File: src/rtl/spi_slave_pkg.sv
// ----------------------------------------------------------------------------
// spi_slave_pkg
// Shared definitions for the SPI frame receiver: FSM state encoding, default
// header/word lengths, field widths, status bit positions and the error word
// that the control stage returns through rdata.
// ----------------------------------------------------------------------------
package spi_slave_pkg;

    typedef enum logic [1:0] {
        ST_IDLE  = 2'd0,
        ST_HDR   = 2'd1,
        ST_DATA  = 2'd2,
        ST_DRAIN = 2'd3
    } state_e;

    localparam int HDR_BITS_DEF  = 24;
    localparam int WORD_BITS_DEF = 16;
    localparam int STATUS_W      = 4;
    localparam int ADDR_W        = 20;
    localparam int WORD_W        = 16;

    // Status bit positions: WR=1 write frame, BURST=1 multi-word, TGT target select
    localparam int ST_WR    = 2;
    localparam int ST_BURST = 1;
    localparam int ST_TGT   = 0;

    localparam logic [WORD_W-1:0] ERR_WORD = 16'h4552;

    // Bit-counter width able to index the longer of header and word
    function automatic int cnt_width(input int a, input int b);
        return $clog2((a > b) ? a : b);
    endfunction

endpackage

File: src/rtl/spi_frame_rx_if.sv
// ----------------------------------------------------------------------------
// spi_frame_rx_if
// Control-stage side of the SPI frame receiver.
//   rdata/err          : control stage -> receiver (read word, error pulse)
//   address_ready, data_ready, miso_start : single-clk pulses from receiver
//   status/addr/wdata  : registered frame fields from receiver
//   frame_abort        : only present when SPI_FRAME_ABORT_EN is defined
// Modports: slave = receiver, master = control stage.
// ----------------------------------------------------------------------------
interface spi_frame_rx_if;
    import spi_slave_pkg::*;

    logic [WORD_W-1:0]   rdata;
    logic                err;
    logic                address_ready;
    logic                data_ready;
    logic                miso_start;
    logic [STATUS_W-1:0] status;
    logic [ADDR_W-1:0]   addr;
    logic [WORD_W-1:0]   wdata;
`ifdef SPI_FRAME_ABORT_EN
    logic                frame_abort;
`endif

    modport slave (
        input  rdata, err,
`ifdef SPI_FRAME_ABORT_EN
        output frame_abort,
`endif
        output address_ready, data_ready, miso_start, status, addr, wdata
    );

    modport master (
        output rdata, err,
`ifdef SPI_FRAME_ABORT_EN
        input  frame_abort,
`endif
        input  address_ready, data_ready, miso_start, status, addr, wdata
    );

endinterface

File: src/rtl/spi_sync_edge.sv
// ----------------------------------------------------------------------------
// spi_sync_edge
// Synchronizes one asynchronous pin into the clk domain and flags its edges.
//   clk, reset : system clock, async active-high reset
//   din        : raw asynchronous pin
//   dout       : synchronized level
//   rise, fall : single-clk edge flags of dout
// RST_VAL sets the idle level the chain holds during reset.
// ----------------------------------------------------------------------------
module spi_sync_edge #(
    parameter int   SYNC_STAGES = 2,
    parameter logic RST_VAL     = 1'b0
) (
    input  logic clk,
    input  logic reset,
    input  logic din,
    output logic dout,
    output logic rise,
    output logic fall
);

    logic [SYNC_STAGES-1:0] sync_q, sync_d;
    logic                   prev_q, prev_d;

    always_comb begin
        // Shift din in at bit 0; the cast drops the oldest sample
        sync_d = SYNC_STAGES'({sync_q, din});
        prev_d = sync_q[SYNC_STAGES-1];
    end

    always_ff @(posedge clk or posedge reset) begin
        if (reset) begin
            sync_q <= {SYNC_STAGES{RST_VAL}};
            prev_q <= RST_VAL;
        end else begin
            sync_q <= sync_d;
            prev_q <= prev_d;
        end
    end

    assign dout = sync_q[SYNC_STAGES-1];
    assign rise = dout & ~prev_q;
    assign fall = ~dout & prev_q;

endmodule

File: src/rtl/spi_frame_rx.sv
// ----------------------------------------------------------------------------
// spi_frame_rx
// SPI mode-0 slave frame receiver: header (status + address) followed by one
// data word, or a burst of words while status[BURST]=1. Read frames
// (status[WR]=0) return rdata on miso, MSB first.
//   clk, reset          : system clock, async active-high reset
//   sclk, mosi, cs_n_pad: raw SPI pins (asynchronous to clk)
//   cs_n                : synchronized chip select
//   miso, miso_oe       : serial read data and its output enable
//   bus (slave)         : control-stage pulses, fields and rdata/err
// Optional feature macro: SPI_FRAME_ABORT_EN adds bus.frame_abort.
// ----------------------------------------------------------------------------
module spi_frame_rx
    import spi_slave_pkg::*;
#(
    parameter int SYNC_STAGES = 2,
    parameter int HDR_BITS    = HDR_BITS_DEF,
    parameter int WORD_BITS   = WORD_BITS_DEF
) (
    input  logic         clk,
    input  logic         reset,
    input  logic         sclk,
    input  logic         mosi,
    input  logic         cs_n_pad,
    output logic         cs_n,
    output logic         miso,
    output logic         miso_oe,
    spi_frame_rx_if.slave bus
);

    localparam int CNT_W   = cnt_width(HDR_BITS, WORD_BITS);
    localparam int FLUSH_W = $clog2(SYNC_STAGES + 1);

    logic sclk_rise, sclk_fall, mosi_s, cs_n_s, cs_rise, cs_fall;
    logic sclk_lvl_unused, mosi_rise_unused, mosi_fall_unused, unused_err;

    spi_sync_edge #(.SYNC_STAGES(SYNC_STAGES), .RST_VAL(1'b0)) u_sync_sclk (
        .clk(clk), .reset(reset), .din(sclk),
        .dout(sclk_lvl_unused), .rise(sclk_rise), .fall(sclk_fall));
    spi_sync_edge #(.SYNC_STAGES(SYNC_STAGES), .RST_VAL(1'b0)) u_sync_mosi (
        .clk(clk), .reset(reset), .din(mosi),
        .dout(mosi_s), .rise(mosi_rise_unused), .fall(mosi_fall_unused));
    spi_sync_edge #(.SYNC_STAGES(SYNC_STAGES), .RST_VAL(1'b1)) u_sync_cs (
        .clk(clk), .reset(reset), .din(cs_n_pad),
        .dout(cs_n_s), .rise(cs_rise), .fall(cs_fall));

    // err is informational; error data arrives through rdata
    assign unused_err = bus.err;

    state_e                state_q, state_d;
    logic [CNT_W-1:0]      bit_cnt_q, bit_cnt_d;
    logic [HDR_BITS-2:0]   hdr_sh_q, hdr_sh_d;
    logic [WORD_BITS-2:0]  word_sh_q, word_sh_d;
    logic [WORD_W-1:0]     miso_sh_q, miso_sh_d;
    logic                  load_pend_q, load_pend_d;
    logic [STATUS_W-1:0]   status_q, status_d;
    logic [ADDR_W-1:0]     addr_q, addr_d;
    logic [WORD_W-1:0]     wdata_q, wdata_d;
    logic                  address_ready_q, address_ready_d;
    logic                  data_ready_q, data_ready_d;
    logic                  miso_start_q, miso_start_d;
    logic [FLUSH_W-1:0]    flush_q, flush_d;
    logic                  armed_q, armed_d;
`ifdef SPI_FRAME_ABORT_EN
    logic                  frame_abort_q, frame_abort_d;
`endif

    logic [HDR_BITS-1:0]   hdr_full;
    logic [WORD_BITS-1:0]  word_full;
    logic                  flush_done;

    // Shifter contents including the bit arriving on this rise
    assign hdr_full   = {hdr_sh_q, mosi_s};
    assign word_full  = {word_sh_q, mosi_s};
    assign flush_done = (flush_q == FLUSH_W'(SYNC_STAGES));

    always_comb begin
        state_d         = state_q;
        bit_cnt_d       = bit_cnt_q;
        hdr_sh_d        = hdr_sh_q;
        word_sh_d       = word_sh_q;
        miso_sh_d       = miso_sh_q;
        load_pend_d     = load_pend_q;
        status_d        = status_q;
        addr_d          = addr_q;
        wdata_d         = wdata_q;
        address_ready_d = 1'b0;
        data_ready_d    = 1'b0;
        miso_start_d    = 1'b0;
`ifdef SPI_FRAME_ABORT_EN
        frame_abort_d   = 1'b0;
`endif
        // After reset the synchronizer holds cs_n=1 regardless of the pin, so a
        // frame may only start once the flushed chain has shown cs_n high.
        flush_d = flush_done ? flush_q : flush_q + FLUSH_W'(1);
        armed_d = armed_q | (flush_done & cs_n_s);

        case (state_q)
            ST_IDLE: begin
                if (armed_q && cs_fall) begin
                    state_d   = ST_HDR;
                    bit_cnt_d = '0;
                end
            end
            ST_HDR: begin
                if (sclk_rise) begin
                    hdr_sh_d = hdr_full[HDR_BITS-2:0];
                    if (bit_cnt_q == CNT_W'(HDR_BITS - 1)) begin
                        bit_cnt_d       = '0;
                        status_d        = hdr_full[HDR_BITS-1 -: STATUS_W];
                        addr_d          = hdr_full[ADDR_W-1:0];
                        address_ready_d = 1'b1;
                        load_pend_d     = ~hdr_full[HDR_BITS-STATUS_W+ST_WR];
                        state_d         = ST_DATA;
                    end else begin
                        bit_cnt_d = bit_cnt_q + CNT_W'(1);
                    end
                end
            end
            ST_DATA: begin
                if (sclk_rise) begin
                    word_sh_d = word_full[WORD_BITS-2:0];
                    if (bit_cnt_q == CNT_W'(WORD_BITS - 1)) begin
                        bit_cnt_d    = '0;
                        data_ready_d = 1'b1;
                        if (status_q[ST_WR])
                            wdata_d = WORD_W'(word_full);
                        if (status_q[ST_BURST])
                            load_pend_d = ~status_q[ST_WR];
                        else
                            state_d = ST_DRAIN;
                    end else begin
                        bit_cnt_d = bit_cnt_q + CNT_W'(1);
                    end
                end
                // Rise and fall are never detected in the same clk
                if (sclk_fall) begin
                    if (load_pend_q) begin
                        miso_sh_d    = bus.rdata;
                        miso_start_d = 1'b1;
                        load_pend_d  = 1'b0;
                    end else begin
                        miso_sh_d = {miso_sh_q[WORD_W-2:0], 1'b0};
                    end
                end
            end
            ST_DRAIN: begin
                if (sclk_fall)
                    miso_sh_d = {miso_sh_q[WORD_W-2:0], 1'b0};
            end
        endcase

        // Chip-select release ends the frame from any state, discarding any
        // partial word and suppressing pulses.
        if (cs_rise) begin
`ifdef SPI_FRAME_ABORT_EN
            frame_abort_d   = ((state_q == ST_HDR) || (state_q == ST_DATA)) &&
                              (bit_cnt_q != '0);
`endif
            state_d         = ST_IDLE;
            bit_cnt_d       = '0;
            load_pend_d     = 1'b0;
            miso_sh_d       = '0;
            address_ready_d = 1'b0;
            data_ready_d    = 1'b0;
            miso_start_d    = 1'b0;
        end
    end

    always_ff @(posedge clk or posedge reset) begin
        if (reset) begin
            state_q         <= ST_IDLE;
            bit_cnt_q       <= '0;
            hdr_sh_q        <= '0;
            word_sh_q       <= '0;
            miso_sh_q       <= '0;
            load_pend_q     <= 1'b0;
            status_q        <= '0;
            addr_q          <= '0;
            wdata_q         <= '0;
            address_ready_q <= 1'b0;
            data_ready_q    <= 1'b0;
            miso_start_q    <= 1'b0;
            flush_q         <= '0;
            armed_q         <= 1'b0;
`ifdef SPI_FRAME_ABORT_EN
            frame_abort_q   <= 1'b0;
`endif
        end else begin
            state_q         <= state_d;
            bit_cnt_q       <= bit_cnt_d;
            hdr_sh_q        <= hdr_sh_d;
            word_sh_q       <= word_sh_d;
            miso_sh_q       <= miso_sh_d;
            load_pend_q     <= load_pend_d;
            status_q        <= status_d;
            addr_q          <= addr_d;
            wdata_q         <= wdata_d;
            address_ready_q <= address_ready_d;
            data_ready_q    <= data_ready_d;
            miso_start_q    <= miso_start_d;
            flush_q         <= flush_d;
            armed_q         <= armed_d;
`ifdef SPI_FRAME_ABORT_EN
            frame_abort_q   <= frame_abort_d;
`endif
        end
    end

    assign cs_n    = cs_n_s;
    assign miso    = miso_sh_q[WORD_W-1];
    assign miso_oe = ~cs_n_s & ~status_q[ST_WR] &
                     ((state_q == ST_DATA) || (state_q == ST_DRAIN));

    assign bus.address_ready = address_ready_q;
    assign bus.data_ready    = data_ready_q;
    assign bus.miso_start    = miso_start_q;
    assign bus.status        = status_q;
    assign bus.addr          = addr_q;
    assign bus.wdata         = wdata_q;
`ifdef SPI_FRAME_ABORT_EN
    assign bus.frame_abort   = frame_abort_q;
`endif

endmodule

File: src/flat_wrapper.sv
// flat-port wrapper written by rule: the top's interface ports become plain ports
module spi_frame_rx_flat import spi_slave_pkg::*;
#(
    parameter int SYNC_STAGES = 2,
    parameter int HDR_BITS    = HDR_BITS_DEF,
    parameter int WORD_BITS   = WORD_BITS_DEF
)
  (clk, reset, sclk, mosi, cs_n_pad, cs_n, miso, miso_oe, bus_rdata, bus_err, bus_address_ready, bus_data_ready, bus_miso_start, bus_status, bus_addr, bus_wdata);
  spi_frame_rx_if bus_i ();
  input  logic clk;
  input  logic reset;
  input  logic sclk;
  input  logic mosi;
  input  logic cs_n_pad;
  output logic cs_n;
  output logic miso;
  output logic miso_oe;
  input wire logic [$bits(bus_i.rdata)-1:0] bus_rdata;
  input wire logic [$bits(bus_i.err)-1:0] bus_err;
  output wire logic [$bits(bus_i.address_ready)-1:0] bus_address_ready;
  output wire logic [$bits(bus_i.data_ready)-1:0] bus_data_ready;
  output wire logic [$bits(bus_i.miso_start)-1:0] bus_miso_start;
  output wire logic [$bits(bus_i.status)-1:0] bus_status;
  output wire logic [$bits(bus_i.addr)-1:0] bus_addr;
  output wire logic [$bits(bus_i.wdata)-1:0] bus_wdata;
  assign bus_i.rdata = bus_rdata;
  assign bus_i.err = bus_err;
  assign bus_address_ready = bus_i.address_ready;
  assign bus_data_ready = bus_i.data_ready;
  assign bus_miso_start = bus_i.miso_start;
  assign bus_status = bus_i.status;
  assign bus_addr = bus_i.addr;
  assign bus_wdata = bus_i.wdata;
  spi_frame_rx #(.SYNC_STAGES(SYNC_STAGES), .HDR_BITS(HDR_BITS), .WORD_BITS(WORD_BITS)) u_core (.clk(clk), .reset(reset), .sclk(sclk), .mosi(mosi), .cs_n_pad(cs_n_pad), .cs_n(cs_n), .miso(miso), .miso_oe(miso_oe), .bus(bus_i));
endmodule
File: config.mk
export PLATFORM = asap7
export DESIGN_NAME = spi_frame_rx_flat
export DESIGN_NICKNAME = d
export VERILOG_FILES = /design/src/rtl/spi_slave_pkg.sv /design/src/rtl/spi_frame_rx_if.sv /design/src/rtl/spi_sync_edge.sv /design/src/rtl/spi_frame_rx.sv /design/src/flat_wrapper.sv
export SDC_FILE = /design/constraint.sdc
export NUM_CORES = 1
export LEC_CHECK = 0
export BUFFER_PORTS_ARGS = -buffer_cell BUFx2_ASAP7_75t_R
export CAP_MARGIN = 25
export CORE_MARGIN = 1.2
export CORE_UTILIZATION = 53
export CORNER = TC
export CTS_CLUSTER_SIZE = 12
export DETAILED_ROUTE_END_ITERATION = 8
export PLACE_DENSITY = 0.78
export SKIP_CTS_REPAIR_TIMING = 1
export SLEW_MARGIN = 40
export SYNTH_ARGS = -nofsm -noshare
export SYNTH_HDL_FRONTEND = slang
export SYNTH_SLANG_ARGS = --single-unit
File: constraint.sdc
# times in ps, capacitances in fF
create_clock -name clk -period 484 [get_ports clk]
set_input_delay 48.4 -clock clk [delete_from_list [all_inputs] [get_ports clk]]
set_output_delay 48.4 -clock clk [all_outputs]
set_load 1 [all_outputs]
==> impl_metrics.tcl, run 1 <==
set metrics [dict create \
    root_buffer "BUFx4" \
    chipWidth_um 14.5 \
    cts_buffer_depth 2 \
    cts_max_level 4 \
    via_per_inst 6.37 \
    clkLatencyLatePin_ps 82 \
    nFillCells 718 \
    num_vias 4898 \
    tightest_slew_ps 173 \
    status "complete, no violations" \
    synth_compound_area_frac 0.205 \
    clkTransAtPathRegs_ps 14 \
    grt_remaining_overflow 0 \
    area_growth_pct 21.6 \
    p_per_area_mw_per_mm2 9060 \
    grt_pass1_wl_um 2200 \
    drc 0 \
    place_area_um2 88.2 \
    yosys.area_share.simple 0.162 \
    cts_buffers 17 \
    synth_area_leader_cell "DFFASRHQNx1" \
    synth_comb_area_leader "compound AO/OA/AOI/OAI gates" \
    synth.area.top_cells "DFFASRHQNx1 57%, AOI21x1 8.4%, NAND2x1 5.4%" \
    num_rows 44 \
    setup_violations 0 \
    syn_avg_cell_area_um2 0.162 \
    postRouteAntennaNets 0 \
    slowest_delay_ps 80 \
    crit_arrival_ps 423 \
    wire_per_inst_um 1.68 \
    yosysSeqAreaShare 0.569 \
    dr.pass1.iters 4 \
    cp.required_ps 546 \
    yosys_warnings 1 \
    worstPathMaxFanout 49 \
    ys_ff_latch 116 \
    fmax_ghz 2.77 \
    start_kind "flip-flop" \
    path_cells "INVx1 > OR4x1 > NOR2x1 > BUFx3 > OA21x2" \
    ios 68 \
    synth_cell_types 26 \
    skew_ps 4.75 \
    power_uw 852 \
    setup_tns_ps 0 \
    track_usage 0.0806 \
    hold_path_class "in -> async" \
    syn_area_um2 77.3 \
    placed_cells 726 \
    synth_cells 477 \
    relSlewSlack 0.458 \
    finalWirelength_um 1290 \
    cts_tree "done" \
    antenna_cells 0 \
    synthArstFlopShare 1.00 \
    cp-end-kind "flip-flop" \
    fin_area_um2 94.0 \
    die_y_um 14.5 \
    core_area_um2 142 \
    hold_viol 0 \
    finalCritPeriodShare 0.745 \
    p_leak_nw 68.4 \
    synth-xor-area-share 0.00207 \
    dpl.hpwl_um 886 \
    io_buffer_count 66 \
    dieArea_um2 210 \
    synth_fa_ha_area_frac 0 \
    startpoint "u_core.state_q[1]" \
    first_global_vias 4780 \
    path_class "reg -> reg" \
    clock_sinks 116 \
    fin_crit_ps 361 \
    synth_top_area_share 0.569 \
    slew_viol_final 0 \
    mostFrequentLayoutCells "116 x DFFASRHQNx1, 116 x TIEHIx1, 77 x BUFx2" \
    maxCapViolCount 0 \
    grt_max_degree 50 \
    instances_no_fill 769 \
    synth_flop_cell "DFFASRHQNx1" \
    layout.nets 690 \
    drt-initial-drc-count 149 \
    ir_drop_mv 2.77 \
    holdWs_ps 7.62 \
    rr_startpoint "u_core.state_q[1]" \
    rsz0062_at_grt "no" \
    critPathSlowestCell "DFFASRHQNx1" \
    initial_core_util 0.543 \
    gp_congestion 0.543 \
    drive_gt1_frac 0.319 \
]
==> Yosys cell counts (all sizes together), types with 2 or more instances <==
cell type	instances
OR2	3
OAI21	4
OA211	18
AO21	2
AND3	22
DFFASRHQN	116
AOI211	15
OA21	34
OR3	8
BUF	25
NAND2	48
AND4	2
AND2	43
OR5	3
NOR3	2
OR4	5
INV	64
NOR2	3
AOI21	56
==> layout make-up <==
type	instances	area, um2	share of cell area
clock inverters	11	0.889	0.00946
tie cells	116	5.07	0.0540
well taps	88	2.57	0.0273
flip-flops and latches	116	44.0	0.468
repair buffers	82	6.05	0.0644
clock buffers	21	4.13	0.0439
inverters	64	2.83	0.0301
multi-input cells	271	28.5	0.303
==> metal layers <==
layer  track usage  vias up  routed length (um)
M1               -     1839                   -
M3           0.165      263                 679
M6               0        0                   0
M2           0.170     2732                 449
M7               0        -                   0
M5          0.0318        0                  48
M4          0.0293       64                 117
==> power breakdown <==
part	leakage (nW)	internal, mW	total (mW)	switching (mW)
Combinational	42.4	0.0694	0.167	0.0980
Sequential	18.9	0.309	0.378	0.0692
Clock	7.12	0.184	0.307	0.122
==> logic make-up (layout without fill, tap and decap cells) <==
logic type	after synthesis	in the layout
xor+xnor	1	1
other cells	1	116
flops	116	116
buf+inv	89	178
simple gates	139	139
compound gates	131	131
==> stage by stage <==
step,setup WS [ps],util
floorplan,164,-
global placement,136,0.619
detailed placement,133,0.619
CTS,130,0.655
global route,112,0.660
finish,123,0.660
==> sequential cells by signal, indices dropped and copies added, names as in the netlist <==
name,cells
u_core.hdr_sh_q,23
u_core.bus.addr,20
u_core.bus.wdata,16
u_core.miso_sh_q,16
u_core.word_sh_q,15
u_core.bit_cnt_q,5
u_core.bus.status,4
u_core.flush_q,2
u_core.state_q,2
u_core.u_sync_cs.sync_q,2
u_core.u_sync_mosi.sync_q,2
u_core.u_sync_sclk.sync_q,2
u_core.armed_q,1
u_core.bus.address_ready,1
u_core.bus.data_ready,1
u_core.bus.miso_start,1
u_core.load_pend_q,1
u_core.u_sync_cs.prev_q,1
u_core.u_sync_sclk.prev_q,1
==> path summary, 6_finish.rpt <==
kind	endpoint	slack (ps)	depth (start not counted)
hold / removal	u_core.hdr_sh_q[0]	8	3
setup / recovery	u_core.bus.addr[4]	123	5
max in group asynchronous	u_core.hdr_sh_q[3]	353	4
setup reg to reg	u_core.bus.addr[4]	123	5
min in group clk	u_core.miso_sh_q[15]	11	4
hold reg to reg	u_core.u_sync_cs.sync_q[1]	44	1
==> worst max-delay path, delay by kind of cell, from the launching register on <==
family          cells  cell delay, ps
compound gates      1              44
buf+inv             2             115
flops               1              80
simple gates        2              87
Note: power is estimated with default switching activity, not from simulation.
==> run 2, diff against run 1 <==
- ABC_AREA: unset -> 1
- CORE_UTILIZATION: 53 -> 59
- PLACE_DENSITY: 0.78 -> 0.82
- clock period: 484 -> 370 ps (I/O delays scaled with it)
==> run 2 against run 1 <==
Net effect:
- non-clock buffer count up 26
- power up 29%
- sequential power about the same
- register-to-register slack worse by 63 ps
- highest routed layer unchanged
==> impl_metrics.tcl, run 2 <==
set metrics [dict create \
    reg2reg_depth 7 \
    grt_max_degree 59 \
    fmax_ghz 3.23 \
    ios 68 \
    synth_cell_types 25 \
    path_cells "INVx2 > NOR2x2 > AND2x2 > INVx2 > NOR2x2 > NOR2x1 > AO21x1" \
    cts_buffer_depth 2 \
    largest_register_ffs 23 \
    multi_input_area_um2 28.3 \
    yosysSeqAreaShare 0.556 \
    holdWs_ps 5.77 \
    io_buffer_count 66 \
    ir_drop_mv 4.76 \
    wire_per_inst_um 1.60 \
    dr.pass1.iters 4 \
    finalWirelength_um 1350 \
    skew_ps 4.84 \
    grt_pass1_wl_um 2240 \
    num_rows 42 \
    synth_flop_cell "DFFASRHQNx1" \
    largest_register "u_core.hdr_sh_q" \
    num_vias 5183 \
    slew_viol_final 0 \
    post-route-util 0.753 \
    dpl.hpwl_um 942 \
    start_kind "flip-flop" \
    relSlewSlack 0.638 \
    cts_tree "done" \
    status "complete, no violations" \
    layout.nets 772 \
    postRouteAntennaNets 0 \
    track_usage 0.0877 \
    crit_arrival_ps 371 \
    drc 0 \
    synthArstFlopShare 1.00 \
    cp-end-kind "flip-flop" \
    hold_start "cs_n_pad" \
    initial_core_util 0.607 \
    synth_commonest_cells "116 x DFFASRHQNx1, 95 x INVx1, 79 x AO21x1" \
    clkTransAtPathRegs_ps 14 \
    slowest_delay_ps 78 \
    via_per_inst 6.12 \
    critPathBufInv 2 \
    p_leak_nw 69.1 \
    ff2ff_setup_slack_ps 61 \
    rr_startpoint "u_core.state_q[0]" \
    p_per_area_mw_per_mm2 11200 \
    clock_sinks 116 \
    first_global_vias 4955 \
    hold_path_class "in -> reg" \
    area_growth_pct 24.0 \
    hold_viol 0 \
    worstPathMaxFanout 16 \
    pre_cts_ws_ps 69.3 \
    maxCapViolCount 0 \
    ys_ff_latch 116 \
    seqCellArea_um2 44.0 \
    r2r_end "u_core.bus.wdata[12]" \
    yosys_warnings 1 \
    gp_congestion 0.570 \
    drive_gt1_frac 0.248 \
    synth.area.top_cells "DFFASRHQNx1 56%, AO21x1 8.7%, NOR2x1 6.1%" \
    cts_buffers 17 \
    holdPathStages 4 \
    tightest_slew_ps 116 \
    dieArea_um2 195 \
    cp.required_ps 432 \
    chipWidth_um 14.0 \
    critPathTopFamily "simple AND/OR/NAND/NOR gates" \
    cts_max_level 4 \
    nFillCells 624 \
    power_mw 1.10 \
    critPathSlowestCell "DFFASRHQNx1" \
    path_class "reg -> reg" \
    grt_remaining_overflow 0 \
    root_buffer "BUFx4" \
    synth_cells 533 \
    setup_violations 0 \
    finalCritPeriodShare 0.836 \
    die_y_um 14.0 \
    drt-initial-drc-count 109 \
    core_area_um2 130 \
    rsz0062_at_grt "no" \
    fin_crit_ps 309 \
    min_to "u_core.u_sync_cs.sync_q[0]" \
    setup_tns_ps 0 \
    syn_avg_cell_area_um2 0.149 \
    syn_area_um2 79.2 \
    antenna_cells 0 \
    clkLatencyLatePin_ps 83 \
    worst_slack_ps 60.8 \
    synth_top_area_share 0.556 \
    mostFrequentLayoutCells "116 x DFFASRHQNx1, 116 x TIEHIx1, 95 x BUFx2" \
    synth_most_common_cell "DFFASRHQNx1" \
    synth_area_leader_cell "DFFASRHQNx1" \
]
[run 2: kinds of logic after synthesis]
kind of cell	share of synthesized area
AND/OR/NAND/NOR	0.177
flip-flops	0.556
buffers and inverters	0.0869
AO/OA/AOI/OAI	0.172
XOR/XNOR	0.00810
other	0.000553
[run 2: worst min-delay path: stages]
cell   delay [ps]
BUFx2          15
BUFx2          17
BUFx2          17
BUFx2          17
[run 2: cell type report]
class                           count  area share
Sequential cell                   116       0.448
Multi-Input combinational cell    290       0.288
Timing Repair Buffer              108      0.0881
Tie cell                          116      0.0517
Inverter                          101      0.0468
Clock buffer                       19      0.0385
Tap cell                           84      0.0250
Clock inverter                     13      0.0143
[run 2: per-layer routing]
layer,vias to the layer above,wire length [um],GRT usage,part of all wire
M1,1994,-,-,-
M2,2854,466,0.179,0.34
M3,265,726,0.185,0.54
M4,70,104,0.0303,0.077
M5,0,54,0.0353,0.040
M6,0,0,0,0
M7,-,0,0,0
[run 2: how the worst max path moves through the flow]
| stage | from | end | depth (start not counted) | slack [ps] |
|---|---|---|---|---|
| 6_report | u_core.state_q[0] | u_core.bus.wdata[12] | 7 | 61 |
| 5_1_grt | u_core.state_q[0] | u_core.bus.wdata[12] | 7 | 48 |
| 4_1_cts | u_core.state_q[0] | u_core.bus.wdata[12] | 7 | 64 |
| 3_5_place_dp | u_core.state_q[0] | u_core.bus.wdata[1] | 7 | 69 |
| 3_3_place_gp | u_core.state_q[0] | u_core.bus.wdata[1] | 7 | 74 |
| 2_1_floorplan | reset | u_core.u_sync_cs.prev_q | 1 | 110 |
[run 2: where the power goes]
group          switching (mW)  internal [mW]  total, mW  leakage [nW]
Clock                   0.172          0.229      0.401          7.07
Combinational           0.197          0.128      0.325          44.7
Sequential             0.0518          0.323      0.375          17.3
[run 2: stage by stage]
step / instances / cell area [um2]
after floorplan: 648 / 84.2
after global placement: 784 / 90.3
after detailed placement: 784 / 90.3
after CTS: 816 / 95.5
after global routing: 847 / 98.2
final: 847 / 98.2
==> run 3, diff against run 2 <==
- CORE_UTILIZATION: 59 -> 53
- PLACE_DENSITY: 0.82 -> 0.78
- clock period: 370 -> 280 ps (I/O delays scaled with it)
==> run 3 against run 2 <==
Net effect:
- core utilization shrank 6.3 points
- power grew 34%
- critical path type unchanged
- sequential share of layout area shrank 0.60 points
- cell count grew 2.5%
==> impl_metrics.tcl, run 3 (same netlist as run 2, synthesis figures left out) <==
set metrics [dict create \
    status "complete, no violations" \
    maxCapViolCount 0 \
    clkLatencyLatePin_ps 84 \
    multi_input_area_um2 28.4 \
    path_class "reg -> reg" \
    grt_max_degree 50 \
    power_mw 1.47 \
    gp_congestion 0.542 \
    drt-initial-drc-count 160 \
    largest_register "u_core.hdr_sh_q" \
    mostFrequentLayoutCells "116 x DFFASRHQNx1, 116 x TIEHIx1, 101 x BUFx2" \
    relSlewSlack 0.653 \
    drive_gt1_frac 0.269 \
    nFillCells 733 \
    slew_viol_final 0 \
    chipWidth_um 14.6 \
    p_clk_frac 0.355 \
    seqCellArea_um2 44.0 \
    dr.pass1.iters 4 \
    p_per_area_mw_per_mm2 14800 \
    hold_viol 0 \
    track_usage 0.0806 \
    internal_power_uw 922 \
    dieArea_um2 214 \
    layout.nets 789 \
    rsz0062_at_grt "no" \
    largest_register_ffs 23 \
    via_per_inst 6.04 \
    cts_buffers 17 \
    root_buffer "BUFx4" \
    holdWs_ps 5.44 \
    crit_arrival_ps 340 \
    worstPathMaxFanout 49 \
    switching_power_uw 550 \
    fmax_ghz 3.60 \
    cp.required_ps 342 \
    cts_max_level 4 \
    area_growth_pct 25.7 \
    clkTransAtPathRegs_ps 14 \
    antenna_cells 0 \
    finalCritPeriodShare 0.991 \
    netSwitchingFraction 0.374 \
    wire_per_inst_um 1.57 \
    die_y_um 14.6 \
    initial_core_util 0.548 \
    p_leak_nw 71.4 \
    grt_pass1_wl_um 2240 \
    tightest_slew_ps 111 \
    drc 0 \
    cts_tree "done" \
    postRouteAntennaNets 0 \
    first_global_vias 4839 \
    ios 68 \
    p_seq_frac 0.334 \
    dpl.hpwl_um 931 \
    grt_remaining_overflow 0 \
    cp-end-kind "flip-flop" \
    fin_crit_ps 277 \
    ir_drop_mv 4.94 \
    num_rows 44 \
    core_area_um2 144 \
    num_vias 5245 \
    setup_tns_ps 0 \
    clock_sinks 116 \
    hold_path_class "in -> async" \
    post-route-util 0.689 \
    skew_ps 6.18 \
    io_buffer_count 66 \
    finalWirelength_um 1370 \
    comb_power_share 0.311 \
    setup_violations 0 \
    start_kind "flip-flop" \
    cts_buffer_depth 2 \
]
run 3: changes by cell type in the layout (fill, tap and decap cells not counted), sizes merged:
cell,change
BUF,+19
CKINVDC,-1
INV,-1
run 3: power by group through the flow:
stage	registers (mW)	logic [mW]	clock network (mW)
after floorplan	0.492	0.386	0
after global placement	0.499	0.418	0
after detailed placement	0.500	0.427	0
after CTS	0.494	0.429	0.527
after global routing	0.496	0.484	0.543
final	0.492	0.457	0.523
run 3: area by class of cell:
| type | instances | area share |
|---|---|---|
| multi-input combinational | 290 | 0.286 |
| clock buffer | 21 | 0.0401 |
| timing repair buffer | 125 | 0.0999 |
| sequential | 116 | 0.442 |
| inverter | 101 | 0.0463 |
| clock inverter | 11 | 0.00923 |
| tie | 116 | 0.0510 |
| tap | 88 | 0.0258 |
run 3: critical path, stage by stage, from the launching register on:
cell,delay [ps]
DFFASRHQNx1,73
NOR2x2,26
NAND2x2,17
OR3x2,37
BUFx10,30
NOR2x1,21
AO21x1,20
run 3: stage by stage:
| stage | instances | cell area (um2) | setup slack (ps) |
|---|---|---|---|
| 2_1_floorplan | 648 | 84.2 | 21.2 |
| 3_3_place_gp | 794 | 91.1 | 13.3 |
| 3_5_place_dp | 794 | 91.1 | 7.64 |
| 4_1_cts | 826 | 96.0 | 0.625 |
| 5_1_grt | 868 | 99.5 | 1.57 |
| 6_report | 868 | 99.5 | 2.53 |
run 3: worst paths after layout:
kind | start | endpoint | slack (ps) | cells past startpoint
max | u_core.bit_cnt_q[1] | u_core.bus.addr[7] | 3 | 6
min | reset | u_core.u_sync_cs.sync_q[0] | 5 | 5
max reg2reg | u_core.bit_cnt_q[1] | u_core.bus.addr[7] | 3 | 6
min reg2reg | u_core.u_sync_sclk.sync_q[0] | u_core.u_sync_sclk.sync_q[1] | 44 | 1
max in group asynchronous | reset | u_core.state_q[1] | 195 | 6
min in group clk | bus_rdata[3] | u_core.miso_sh_q[3] | 7 | 4
run 3: routing by layer:
layer,GRT usage,vias up,wire [um]
M3,0.160,297,703
M5,0.0313,0,49
M2,0.174,2866,493
M1,-,2028,-
M6,0,0,0
M7,0,-,0
M4,0.0323,54,120
